`src/rtl/mos_sweep_pkg.sv`:
```
`default_nettype none
// ============================================================================
// Module      : mos_sweep_pkg
// Description : Shared constants, register map and FSM encoding for the
//               6502 decoder sweep controller.
//               Optional feature macro: SWEEP_IRQ_EN (completion interrupt).
// Revision    : 1.0 - initial release
// ============================================================================
package mos_sweep_pkg;

  // Register offsets from BASE_ADDR
  localparam logic [3:0] OFF_CTRL   = 4'h0;
  localparam logic [3:0] OFF_STATUS = 4'h4;
  localparam logic [3:0] OFF_SIG    = 4'h8;
  localparam logic [3:0] OFF_RANGE  = 4'hC;

  // CTRL bit positions
  localparam int CTRL_START_BIT  = 0;
  localparam int CTRL_ABORT_BIT  = 1;
  localparam int CTRL_IRQ_EN_BIT = 2;
  localparam int CTRL_SETTLE_LSB = 8;

  // STATUS bit positions
  localparam int STATUS_BUSY_BIT   = 0;
  localparam int STATUS_DONE_BIT   = 1;
  localparam int STATUS_OPCODE_LSB = 8;
  localparam int STATUS_ZCNT_LSB   = 16;

  // Sequencer states
  typedef enum logic [1:0] {
    ST_IDLE    = 2'd0,
    ST_APPLY   = 2'd1,
    ST_SETTLE  = 2'd2,
    ST_CAPTURE = 2'd3
  } sweep_state_e;

  // Signature polynomial and seed
  localparam logic [31:0] CRC_POLY = 32'h04C1_1DB7;
  localparam logic [31:0] SIG_SEED = 32'hFFFF_FFFF;

  // Reset defaults
  localparam logic [7:0] RANGE_FIRST_RST = 8'h00;
  localparam logic [7:0] RANGE_LAST_RST  = 8'hFF;
  localparam logic [3:0] SETTLE_RST      = 4'd2;

  // One signature step: shift/reduce the running CRC, then xor in the
  // 66-bit decoder result folded down to 32 bits.
  function automatic logic [31:0] sig_step(input logic [31:0] sig,
                                           input logic [65:0] res);
    logic [31:0] fold;
    fold = res[31:0] ^ res[63:32] ^ {30'b0, res[65:64]};
    return {sig[30:0], 1'b0} ^ (sig[31] ? CRC_POLY : 32'h0) ^ fold;
  endfunction

endpackage
`default_nettype wire

```
`src/rtl/mos_decoder_sweep_ctrl_sig.sv`:
```
`default_nettype none
// ============================================================================
// Module      : mos_sweep_sig
// Description : Running CRC signature and all-zero result counter for the
//               decoder sweep. clear has priority over enable.
// Revision    : 1.0 - initial release
// ============================================================================
module mos_sweep_sig
  import mos_sweep_pkg::*;
(
  input  logic        clk,
  input  logic        rst_n,
  input  logic        clear,
  input  logic        enable,
  input  logic [65:0] result,
  output logic [31:0] sig_o,
  output logic [8:0]  zero_count_o
);

  logic [31:0] sig_q, sig_d;
  logic [8:0]  zero_count_q, zero_count_d;

  // Next signature / counter: restart on clear, fold one result on enable
  always_comb begin
    sig_d        = sig_q;
    zero_count_d = zero_count_q;
    if (clear) begin
      sig_d        = SIG_SEED;
      zero_count_d = 9'd0;
    end else if (enable) begin
      sig_d = sig_step(sig_q, result);
      if (result == 66'd0) zero_count_d = zero_count_q + 9'd1;
    end
  end

  // Signature state registers
  always_ff @(posedge clk or negedge rst_n) begin
    if (!rst_n) begin
      sig_q        <= SIG_SEED;
      zero_count_q <= 9'd0;
    end else begin
      sig_q        <= sig_d;
      zero_count_q <= zero_count_d;
    end
  end

  assign sig_o        = sig_q;
  assign zero_count_o = zero_count_q;

endmodule
`default_nettype wire

```
`src/rtl/mos_decoder_sweep_ctrl.sv`:
```
`default_nettype none
// ============================================================================
// Module      : mos_decoder_sweep_ctrl
// Description : Wishbone-controlled sequencer that sweeps the 6502 decoder
//               over an opcode range and signs the results.
//               Optional feature macro: SWEEP_IRQ_EN (adds irq_o and
//               CTRL.IRQ_ENABLE).
// Revision    : 1.0 - initial release
// ============================================================================
module mos_decoder_sweep_ctrl
  import mos_sweep_pkg::*;
#(
  parameter logic [31:0] BASE_ADDR = 32'h3000_0010
) (
  input  logic        wb_clk_i,
  input  logic        wb_rst_ni,
  input  logic        wbs_stb_i,
  input  logic        wbs_cyc_i,
  input  logic        wbs_we_i,
  input  logic [3:0]  wbs_sel_i,
  input  logic [31:0] wbs_dat_i,
  input  logic [31:0] wbs_adr_i,
  output logic        wbs_ack_o,
  output logic [31:0] wbs_dat_o,
  input  logic [65:0] decoder_result_i,
  output logic [7:0]  decoder_instruction_o
`ifdef SWEEP_IRQ_EN
  ,
  output logic        irq_o
`endif
);

  sweep_state_e state_q, state_d;
  logic [7:0]  opcode_q, opcode_d;
  logic [7:0]  instr_q, instr_d;
  logic [3:0]  cnt_q, cnt_d;
  logic [3:0]  settle_q, settle_d;
  logic [7:0]  first_q, first_d;
  logic [7:0]  last_q, last_d;
  logic        done_q, done_d;
  logic        ack_q, ack_d;
  logic [31:0] dat_q, dat_d;
`ifdef SWEEP_IRQ_EN
  logic        irq_en_q, irq_en_d;
  logic        irq_q, irq_d;
`endif

  logic [31:0] adr_off;
  logic        adr_hit, req, ctrl_wr, range_wr, start_cmd, abort_cmd, busy;
  logic        sig_clear, sig_en;
  logic [31:0] sig;
  logic [8:0]  zero_count;
  logic [31:0] rd_data;
  logic        unused_ok;

  // Byte selects are ignored; only some write-data bits carry fields
  assign unused_ok = ^{wbs_sel_i, wbs_dat_i[31:12], wbs_dat_i[7:2]};

  assign adr_off   = wbs_adr_i - BASE_ADDR;
  assign adr_hit   = (adr_off[31:4] == 28'd0) && (adr_off[1:0] == 2'd0);
  // Suppressing a request while ack is high forces the mandatory idle cycle
  assign req       = wbs_stb_i & wbs_cyc_i & adr_hit & ~ack_q;
  assign ctrl_wr   = req & wbs_we_i & (adr_off[3:0] == OFF_CTRL);
  assign range_wr  = req & wbs_we_i & (adr_off[3:0] == OFF_RANGE);
  assign abort_cmd = ctrl_wr & wbs_dat_i[CTRL_ABORT_BIT];
  assign start_cmd = ctrl_wr & wbs_dat_i[CTRL_START_BIT] & ~wbs_dat_i[CTRL_ABORT_BIT];
  assign busy      = (state_q != ST_IDLE);

  // Register read multiplexer
  always_comb begin
    rd_data = 32'd0;
    case (adr_off[3:0])
      OFF_CTRL: begin
        rd_data[CTRL_SETTLE_LSB +: 4] = settle_q;
`ifdef SWEEP_IRQ_EN
        rd_data[CTRL_IRQ_EN_BIT]      = irq_en_q;
`endif
      end
      OFF_STATUS: begin
        rd_data[STATUS_BUSY_BIT]        = busy;
        rd_data[STATUS_DONE_BIT]        = done_q;
        rd_data[STATUS_OPCODE_LSB +: 8] = opcode_q;
        rd_data[STATUS_ZCNT_LSB +: 9]   = zero_count;
      end
      OFF_SIG:   rd_data = sig;
      OFF_RANGE: rd_data = {16'd0, last_q, first_q};
      default:   rd_data = 32'd0;
    endcase
  end

  // Next-state logic for the sequencer, config registers and bus slave
  always_comb begin
    state_d   = state_q;
    opcode_d  = opcode_q;
    instr_d   = instr_q;
    cnt_d     = cnt_q;
    settle_d  = settle_q;
    first_d   = first_q;
    last_d    = last_q;
    done_d    = done_q;
    sig_clear = 1'b0;
    sig_en    = 1'b0;
    ack_d     = req;
    dat_d     = (req & ~wbs_we_i) ? rd_data : 32'd0;
`ifdef SWEEP_IRQ_EN
    irq_en_d  = ctrl_wr ? wbs_dat_i[CTRL_IRQ_EN_BIT] : irq_en_q;
    irq_d     = 1'b0;
`endif

    // Configuration is frozen while a sweep is running
    if (ctrl_wr && !busy)  settle_d = wbs_dat_i[CTRL_SETTLE_LSB +: 4];
    if (range_wr && !busy) begin
      first_d = wbs_dat_i[7:0];
      last_d  = wbs_dat_i[15:8];
    end

    case (state_q)
      ST_IDLE: begin
        if (start_cmd) begin
          opcode_d  = first_q;
          sig_clear = 1'b1;
          done_d    = 1'b0;
          state_d   = ST_APPLY;
        end
      end
      ST_APPLY: begin
        instr_d = opcode_q;
        cnt_d   = settle_q;
        state_d = (settle_q == 4'd0) ? ST_CAPTURE : ST_SETTLE;
      end
      ST_SETTLE: begin
        cnt_d = cnt_q - 4'd1;
        if (cnt_q <= 4'd1) state_d = ST_CAPTURE;
      end
      ST_CAPTURE: begin
        sig_en = 1'b1;
        if (opcode_q == last_q) begin
          state_d = ST_IDLE;
          done_d  = 1'b1;
`ifdef SWEEP_IRQ_EN
          irq_d   = irq_en_q;
`endif
        end else begin
          opcode_d = opcode_q + 8'd1;
          state_d  = ST_APPLY;
        end
      end
      default: state_d = ST_IDLE;
    endcase

    // Abort overrides any progress this cycle, including a final capture
    if (abort_cmd && busy) begin
      state_d  = ST_IDLE;
      sig_en   = 1'b0;
      done_d   = done_q;
      opcode_d = opcode_q;
`ifdef SWEEP_IRQ_EN
      irq_d    = 1'b0;
`endif
    end
  end

  // Sequencer FSM, config and bus registers
  always_ff @(posedge wb_clk_i or negedge wb_rst_ni) begin
    if (!wb_rst_ni) begin
      state_q  <= ST_IDLE;
      opcode_q <= 8'd0;
      instr_q  <= 8'd0;
      cnt_q    <= 4'd0;
      settle_q <= SETTLE_RST;
      first_q  <= RANGE_FIRST_RST;
      last_q   <= RANGE_LAST_RST;
      done_q   <= 1'b0;
      ack_q    <= 1'b0;
      dat_q    <= 32'd0;
`ifdef SWEEP_IRQ_EN
      irq_en_q <= 1'b0;
      irq_q    <= 1'b0;
`endif
    end else begin
      state_q  <= state_d;
      opcode_q <= opcode_d;
      instr_q  <= instr_d;
      cnt_q    <= cnt_d;
      settle_q <= settle_d;
      first_q  <= first_d;
      last_q   <= last_d;
      done_q   <= done_d;
      ack_q    <= ack_d;
      dat_q    <= dat_d;
`ifdef SWEEP_IRQ_EN
      irq_en_q <= irq_en_d;
      irq_q    <= irq_d;
`endif
    end
  end

  mos_sweep_sig u_sig (
    .clk          (wb_clk_i),
    .rst_n        (wb_rst_ni),
    .clear        (sig_clear),
    .enable       (sig_en),
    .result       (decoder_result_i),
    .sig_o        (sig),
    .zero_count_o (zero_count)
  );

  assign wbs_ack_o             = ack_q;
  assign wbs_dat_o             = dat_q;
  assign decoder_instruction_o = instr_q;
`ifdef SWEEP_IRQ_EN
  assign irq_o                 = irq_q;
`endif

endmodule
`default_nettype wire

```
`config.mk`:
```
export PLATFORM = asap7
export DESIGN_NAME = mos_decoder_sweep_ctrl
export DESIGN_NICKNAME = d
export VERILOG_FILES = /design/src/rtl/mos_sweep_pkg.sv /design/src/rtl/mos_decoder_sweep_ctrl_sig.sv /design/src/rtl/mos_decoder_sweep_ctrl.sv
export SDC_FILE = /design/constraint.sdc
export NUM_CORES = 1
export LEC_CHECK = 0
export BUFFER_PORTS_ARGS = -buffer_cell BUFx4_ASAP7_75t_R
export CELL_PAD_IN_SITES_DETAIL_PLACEMENT = 1
export CELL_PAD_IN_SITES_GLOBAL_PLACEMENT = 1
export CORE_ASPECT_RATIO = 1.4
export CORE_MARGIN = 1
export CORE_UTILIZATION = 32
export CORNER = TC
export DETAILED_ROUTE_END_ITERATION = 16
export PLACE_DENSITY = 0.72
export SYNTH_ARGS = -nofsm -noshare
export SYNTH_HDL_FRONTEND = slang
export SYNTH_SLANG_ARGS = --single-unit
```
`constraint.sdc`:
```
# times in ps, capacitances in fF
create_clock -name wb_clk_i -period 903 [get_ports wb_clk_i]
set_clock_uncertainty 5 [all_clocks]
set_input_delay 0 -clock wb_clk_i [delete_from_list [all_inputs] [get_ports wb_clk_i]]
set_output_delay 0 -clock wb_clk_i [all_outputs]
set_load 5 [all_outputs]
```
[After elaboration in Yosys (flattened, before gate mapping)]
Cells that the tools add are included.
W data, S select, Z words.
Storage, ports and cells
  flip-flop bits (word level): 117
  input bits: 139
  output and inout bits: 41
  word-level logic and storage cells: 96
Cells by class
  add/subtract/negate cells: 4
  $lt $le $gt $ge: 1
  eq/ne operators: 12
  multiplexer cells: 29
  bitwise gates (word level): 18
  reduce and logical (&&, ||, !) cells: 20
Operators with widths (count)
  $mux W32: 3
  $xor A32 B32 Y32: 3
  $logic_not A66 Y1: 1
  $pmux W13 S3: 1
  $sub A32 B30 Y32 const B: 1
  $xor A32 B2 Y32: 1
  $logic_not A28 Y1: 1
  $mux W27: 1
  $mux W9: 3
  $mux W8: 2
  $pmux W4 S4: 1
  $pmux W8 S2: 1
  $pmux W6 S2: 1
  $and A1 B1 Y1: 10
  $reduce_bool A2 Y1: 5
  $add A9 B1 Y9 const B: 1
  $add A8 B1 Y8 const B: 1
  $eq A4 B4 Y1 const B: 2
  $eq A8 B8 Y1: 1
  $logic_not A4 Y1: 2
  $mux W1: 8
  $pmux W2 S4: 1
  $pmux W4 S2: 1
  $reduce_and A4 Y1: 2
  16 further kinds: 30

[Depth between registers and ports, before layout]
Gate-level depths: netlist (run 1).
  depth in word-level cells: 13
  gate-level depth with buffers: 11
  mapped depth without buffers: 8

[Modules after synthesis]
From an unflattened synthesis (run 1), not the netlist that was laid out.
Unflattened totals
  cell total of the unflattened synthesis: 812
  area total of the unflattened synthesis: 113.316 µm²
Modules (own cells, without submodules)
  mos_decoder_sweep_ctrl: instances 1, cells an instance 482, area an instance 65.945 µm², seq. area each 28.810 µm²
  mos_sweep_sig: instances 1, cells an instance 330, area an instance 47.370 µm², seq. area each 15.542 µm²

[Worst setup path before layout (run 1)]
No wires, ideal clock.
  kind: register to register
  from: reg ack_q (netlist: wbs_ack_o)
  to: reg opcode_q[0]
  library setup time: 19.6 ps
  arrival: 368.4 ps
  required time: 878.4 ps
  setup slack: 510.0 ps
  cell stages (with the launch flop): 10
  buffers on the path: 2
  clock period less this slack: 393.0 ps
  cell sequence: DFFASRHQNx1 > NAND2x1 > OR4x1 > OR4x1 > OR5x1 > OR5x1 > BUFx6f > AOI22x1 > BUFx6f > OA211x2
On the way
  cells in the longest elaborated chain, start to end: 8
  elaborated cells on any way between the ends: 11
  those cells by class: eq/ne (1); bitwise (8); reduce/logical (2)
RTL lines
  start: declaration: line mos_decoder_sweep_ctrl.sv:41  | logic ack_q, ack_d;
  start signal: assignment: line mos_decoder_sweep_ctrl.sv:189  | ack_q <= ack_d;
  $not A1 Y1 (*): line mos_decoder_sweep_ctrl.sv:62  | assign req = wbs_stb_i & wbs_cyc_i & adr_hit & ~ack_q;
  $and A1 B1 Y1 (*): line mos_decoder_sweep_ctrl.sv:62
  $and A1 B1 Y1 (*) (2 in a row): line mos_decoder_sweep_ctrl.sv:63  | assign ctrl_wr = req & wbs_we_i & (adr_off[3:0] == OFF_CTRL);
  $and A1 B1 Y1 (on tied branches): line mos_decoder_sweep_ctrl.sv:66, mos_decoder_sweep_ctrl.sv:65
  $and A1 B1 Y1 / $logic_and A1 B1 Y1 (equally long branches): line mos_decoder_sweep_ctrl.sv:66, mos_decoder_sweep_ctrl.sv:152
  $ne A2 B2 Y1 (no source line) / $not A1 Y1 (equally long branches)
  $reduce_and A4 Y1 (no source line) (*)
  end signal: assignment: line mos_decoder_sweep_ctrl.sv:182  | opcode_q <= opcode_d;
  end: declaration: line mos_decoder_sweep_ctrl.sv:34  | logic [7:0] opcode_q, opcode_d;
Mark *: on every way between the ends. The rest lies on a longest branch, timed or not.
A chain may end at the register's enable or synchronous reset.

[Final worst setup path (run 1)]
  from: reg ack_q (netlist: wbs_ack_o)
  to: reg u_sig.sig_q[31] (netlist: u_sig.sig_o[31])
On the way
  cells in the longest elaborated chain, start to end: 9
  elaborated cells on any way between the ends: 13
  those cells by class: mux (4); bitwise (7); reduce/logical (2)
RTL lines
  $not A1 Y1 (*): line mos_decoder_sweep_ctrl.sv:62
  $and A1 B1 Y1 (*): line mos_decoder_sweep_ctrl.sv:62
  $and A1 B1 Y1 (*) (2 in a row): line mos_decoder_sweep_ctrl.sv:63
  $and A1 B1 Y1 (2 in a row): line mos_decoder_sweep_ctrl.sv:66  | assign start_cmd = ctrl_wr & wbs_dat_i[CTRL_START_BIT] & ~wbs_dat_i[CTRL_ABORT_BIT];
  $mux W1: line mos_decoder_sweep_ctrl.sv:119  | if (start_cmd) begin
  $mux W1: line mos_decoder_sweep_ctrl.sv:117  | case (state_q)
  $mux W32 / $reduce_bool A2 Y1 (equally long branches)
  end signal: assignment: line mos_decoder_sweep_ctrl_sig.sv:42  | sig_q <= sig_d;
  end: declaration: line mos_decoder_sweep_ctrl_sig.sv:20  | logic [31:0] sig_q, sig_d;
Marked as above.

==> flow_metrics.tcl, run 1 <==
set metrics [dict create \
    synth_most_common_cell "DFFASRHQNx1" \
    place_hpwl_um 2070 \
    synth_area_um2 108 \
    routed_wl_um 2930 \
    internal_power_uw 302 \
    timing.reg2reg.worst_path_depth 10 \
    synthTopCellsByCount "117 x DFFASRHQNx1, 98 x XNOR2x2, 88 x NAND2x1" \
    synth_ff_type "DFFASRHQNx1" \
    netlist_top_cells_area "DFFASRHQNx1 41%, XNOR2x2 15%, NAND2x1 7.2%, AO21x1 5.0%, NOR2x1 4.1%" \
    vias_per_cell 6.32 \
    grt_pass1_wl_um 4540 \
    crit_type "reg2reg" \
    hold_viol 0 \
    netlist_instances 750 \
    min_path_cells 5 \
    hold_path.class "in2reg" \
    ir_worst_vdd_mv 1.71 \
    routed-via-count 8413 \
    drtAntennaViolNets 0 \
    holdBufCountCts 149 \
    min_period_ps 492 \
    setup_viol 0 \
    dp_slack_ps 372 \
    die_height_um 23.7 \
    arrival_ps 557 \
    seq_power_share_pct 26.8 \
    die_w_um 17.5 \
    grt.overflow.total 0 \
    routabilityCongestion 0.567 \
    rows 80 \
    powerDensity_nw_per_um2 2740 \
    fmax_ghz 2.03 \
    ys_seq_elements 117 \
    setup.worst_path.end_class "flop" \
    crit_required_ps 968 \
    syn_avg_cell_area_um2 0.143 \
    switching_power_uw 106 \
    wl_per_cell_um 2.20 \
    setup_ws_ps 411 \
    worstReg2RegEnd "u_sig.sig_o[31]" \
    io_buffers 159 \
    leakagePower_uw 0.132 \
    pwr-share-clk_pct 55.9 \
    clk_pin_slew_ps 12 \
    grtUsageTotal_pct 8.81 \
    rsz0062_at_grt "no" \
    critPathMaxFanout 21 \
    tns_ps 0 \
    yosysTopAreaCell "DFFASRHQNx1" \
    numCtsBuffers 17 \
    yosys_warnings 1 \
    clock_sinks 117 \
    synth.top_cell.area_share_pct 41.2 \
    dieArea_um2 414 \
    clk_path_buf_depth 2 \
    yosysUniqueCellTypes 34 \
    slew_headroom_pct 37.0 \
    startpoint_type "flop" \
    fin_crit_sh_pct 54.5 \
    hold_end "first_q[0]" \
    drv_cap 0 \
    area_delta_synth_final_pct 38.4 \
    seq_area_frac_synth_pct 41.2 \
    h-tree-depth 4 \
    worst_pin_slew_ps 202 \
    synthArstFlopShare_pct 100 \
    ios 180 \
    drt_iter0_drc 108 \
    post-cts-setup-buffers 0 \
    initial_core_util_pct 32.2 \
    sw_frac_of_total_pct 26.0 \
    fin_nets 1299 \
    drive_gt1_share_pct 46.0 \
    grt_pass1_vias 8374 \
    drcViolationCount 0 \
    core_area_um2 334 \
    combPwrFrac_pct 17.3 \
    status "complete, no violations" \
    report.final.slew_viol_count 0 \
    reg2reg_slack_ps 411 \
    clock-root-buffer "BUFx8" \
    min_from "wbs_dat_i[0]" \
    clk_latency_ps 79 \
    n_antenna_cell 0 \
    firstDrtPassIters 4 \
    rr_startpoint "wbs_ack_o" \
    cts_tree "done" \
    grt_max_degree 59 \
    p_total_uw 408 \
]
-- power by group through the flow --
stage / sequential (uW) / clock [uW] / combinational [uW]
2_1_floorplan: 111 / 0 / 34.9
3_3_place_gp: 111 / 0 / 58.4
3_5_place_dp: 111 / 0 / 58.5
4_1_cts: 109 / 230 / 70.6
5_1_grt: 109 / 237 / 74.3
6_report: 109 / 228 / 70.8
-- registers in the layout, summed over array words and instances, names as in the netlist --
register	count
first_q	8
decoder_instruction_o	8
state_q	2
opcode_q	8
wbs_ack_o	1
wbs_dat_o	32
last_q	8
settle_q	4
u_sig.zero_count_o	9
done_q	1
u_sig.sig_o	32
cnt_q	4
-- final cells by class --
type / instances / area, um^2
Fill cell: 2155 / 185
Sequential cell: 117 / 44.4
Clock buffer: 25 / 6.52
Inverter: 82 / 3.59
Clock inverter: 6 / 0.467
Multi-Input combinational cell: 512 / 56.5
Tie cell: 117 / 5.12
Timing Repair Buffer: 313 / 27.6
Tap cell: 160 / 4.67
-- per-stage QoR --
step / hold slack (ps) / cell area (um^2) / cells / utilization [%]
finish: 5.06 / 149 / 1332 / 44.6
global route: 2.08 / 149 / 1332 / 44.6
CTS: 0.841 / 149 / 1332 / 44.6
detailed placement: 28.8 / 131 / 1152 / 39.2
global placement: 28.4 / 131 / 1152 / 39.2
floorplan: -31.7 / 113 / 866 / -
-- how the worst max path moves through the flow --
stage	cells past startpoint	slack, ps	start	to
2_1_floorplan	9	510	wbs_ack_o	opcode_q[0]
3_3_place_gp	11	374	wbs_adr_i[14]	u_sig.sig_o[31]
3_5_place_dp	11	372	wbs_adr_i[14]	u_sig.sig_o[31]
4_1_cts	10	411	wbs_ack_o	u_sig.sig_o[31]
5_1_grt	10	397	wbs_ack_o	u_sig.sig_o[31]
6_report	10	411	wbs_ack_o	u_sig.sig_o[31]
-- kinds of logic after synthesis --
family | synth area share [%]
and+or+nand+nor | 22.5
xor gates and xnor gates | 14.8
other | 0.0407
AOI/OAI and AO/OA | 15.3
DFF | 41.2
buffers and inverters | 6.18
-- worst max-delay path, stage by stage, from the launching register on --
cell         delay (ps)
DFFASRHQNx1          62
NAND2x1              16
OR4x1                39
OR4x1                38
OR5x1                48
OR5x1                48
BUFx3                35
NAND2x1              78
BUFx3                61
NAND2x1              14
AO21x1               26
-- metal layers --
layer / wire length (um) / track usage [%] / up-vias
M1: - / - / 3219
M2: 1060 / 18.0 / 4740
M3: 1560 / 19.2 / 381
M4: 193 / 2.27 / 73
M5: 115 / 3.30 / 0
M6: 0 / 0 / 0
M7: 0 / 0 / -
-- cells in the final DEF, fill, tap and decap left out, types with 2 or more instances in the layout --
master | Yosys | layout
AO21x1 | 62 | 62
NAND2x1 | 88 | 88
INVx4 | 0 | 2
BUFx2 | 30 | 151
AOI21x1 | 3 | 3
OR5x1 | 18 | 18
BUFx16f | 0 | 16
OA22x2 | 18 | 18
INVx3 | 0 | 4
INVx1 | 82 | 82
AND5x1 | 7 | 7
AND3x1 | 10 | 10
BUFx8 | 0 | 3
DFFASRHQNx1 | 117 | 117
BUFx10 | 0 | 4
NOR3x1 | 2 | 2
OA21x2 | 41 | 41
TIEHIx1 | 1 | 117
OA211x2 | 10 | 10
OR2x2 | 9 | 9
OR3x1 | 26 | 26
AND2x2 | 13 | 13
OA222x2 | 2 | 2
AND4x1 | 8 | 8
OR4x1 | 25 | 25
XNOR2x2 | 98 | 98
BUFx3 | 5 | 5
NOR2x1 | 50 | 50
OAI21x1 | 11 | 11
AOI22x1 | 2 | 2
NAND3x1 | 2 | 2
BUFx4 | 0 | 159
(Power assumes the default switching activity.)
==> run 2, diff against run 1 <==
- clock period: 903 -> 460 ps (I/O delays scaled with it)
==> run 2 against run 1 <==
Net effect: count of clock-buffer cells in the layout rose by 2; global-route usage fell by 0.070 points; sequential power rose by 96%; hold slack got worse by 2.9 ps; via count barely moved; non-clock buffer count rose by 8; combinational power rose by 98%; first-iteration DRC count rose by 44%; final cell count rose by 0.68%; die area did not move; power rose by 100%; highest routed layer unchanged.
==> flow_metrics.tcl, run 2 (synthesis results as in run 1) <==
set metrics [dict create \
    min_period_ps 442 \
    clk_path_buf_depth 2 \
    cts_tree "done" \
    wl_m4_um 201 \
    firstDrtPassIters 3 \
    setup_viol 0 \
    h-tree-depth 4 \
    grt_pass1_wl_um 4520 \
    wl_m2_um 1060 \
    report.final.slew_viol_count 0 \
    final_common_cell "BUFx4" \
    routed-via-count 8421 \
    ir_worst_vdd_mv 3.26 \
    grt_pass1_vias 8404 \
    drv_cap 0 \
    startpoint_type "flop" \
    critPathMaxFanout 32 \
    rsz0062_at_grt "no" \
    multiInputGateArea_um2 56.5 \
    grt_max_degree 47 \
    cp.buffers_inverters 0 \
    leakagePower_uw 0.135 \
    hold_viol 0 \
    final_cell_mix "159 x BUFx4, 150 x BUFx2, 117 x DFFASRHQNx1, 117 x TIEHIx1, 98 x XNOR2x2" \
    io_buffers 159 \
    cts.repair.resized 0 \
    holdBufCountCts 148 \
    initial_core_util_pct 32.2 \
    drt_iter0_drc 156 \
    core_area_um2 334 \
    rows 80 \
    n_antenna_cell 0 \
    slew_headroom_pct 21.3 \
    ios 180 \
    crit_required_ps 513 \
    place_hpwl_um 2110 \
    post-cts-setup-buffers 0 \
    clock-root-buffer "BUFx8" \
    routed_wl_um 2930 \
    wl_per_cell_um 2.18 \
    dieArea_um2 414 \
    fin_nets 1307 \
    die_w_um 17.5 \
    cp_slowest_stage_delay_ps 79 \
    arrival_ps 494 \
    hold_path.class "in2reg" \
    worst_pin_slew_ps 252 \
    fin_crit_sh_pct 96.0 \
    vias_per_cell 6.28 \
    die_height_um 23.7 \
    clk_latency_ps 81 \
    area_delta_synth_final_pct 39.6 \
    crit_chain "NAND2x1 -> OR4x1 -> OR4x1 -> OR5x1 -> OR5x1 -> AND2x4 -> NAND2x1 -> AO21x1" \
    slowest_stage "OR5x1" \
    critPathTopFamily "simple AND/OR/NAND/NOR gates" \
    nFillCells 2137 \
    tns_ps 0 \
    drcViolationCount 0 \
    status "complete, no violations" \
    grtUsageTotal_pct 8.74 \
    clk_pin_slew_ps 12 \
    clock_sinks 117 \
    routabilityCongestion 0.564 \
    numCtsBuffers 17 \
    drtAntennaViolNets 0 \
    reg2reg_slack_ps 18 \
    drive_gt1_share_pct 46.4 \
    fmax_ghz 2.26 \
    setup.worst_path.end_class "flop" \
    powerDensity_nw_per_um2 5450 \
    crit_type "reg2reg" \
    routed-wl-m3_um 1550 \
    p_total_uw 818 \
    regArea_um2 44.4 \
    grt.overflow.total 0 \
]
[run 2: worst register-to-register path: cells and delay by family, from the launching register on]
| kind | cells | stage delay (ps) |
|---|---|---|
| flops | 1 | 61 |
| simple gates | 7 | 331 |
| compound gates | 1 | 24 |
[run 2: per-stage QoR]
step                worst slack, ps  hold WS (ps)  cells  instance area, um^2  utilization [%]
floorplan                      67.0         -31.7    866                  113                -
global placement               16.5          28.4   1161                  132             39.6
detailed placement             12.3          29.0   1161                  132             39.6
CTS                            23.8         0.139   1341                  150             45.0
global route                   4.76         0.774   1341                  150             45.0
finish                         18.3          2.14   1341                  150             45.0
[run 2: final timing paths]
path / cells after the start / start / endpoint
worst max-delay path: 8 / wbs_ack_o / u_sig.sig_o[14]
worst min-delay path: 4 / wbs_we_i / wbs_dat_o[25]
worst max register to register: 8 / wbs_ack_o / u_sig.sig_o[14]
worst min register to register: 1 / done_q / done_q
max in group asynchronous: 6 / wb_rst_ni / last_q[3]
min in group asynchronous: 6 / wb_rst_ni / wbs_dat_o[5]
[run 2: per-layer routing]
layer	global-route usage (%)	vias to the layer above	share of wire, %
M3	19.1	381	53
M6	0	0	0
M5	3.19	0	4.0
M4	2.47	79	6.9
M7	0	-	0
M1	-	3236	-
M2	17.6	4725	36
[run 2: report_power, final]
part | internal, uW | total [uW] | switching (uW) | leakage [uW]
Sequential | 211 | 214 | 3.18 | 0.0198
Clock | 318 | 465 | 147 | 0.0112
Combinational | 82.7 | 140 | 56.7 | 0.104
Total | 611 | 818 | 207 | 0.135
[run 2: cell type report]
cell class	instances	area share [%]
clock buffers	27	4.64
tie cells	117	3.41
repair buffers	321	19.0
well taps	160	3.11
clock inverters	5	0.253
flip-flops and latches	117	29.5
multi-input cells	512	37.6
inverters	82	2.39
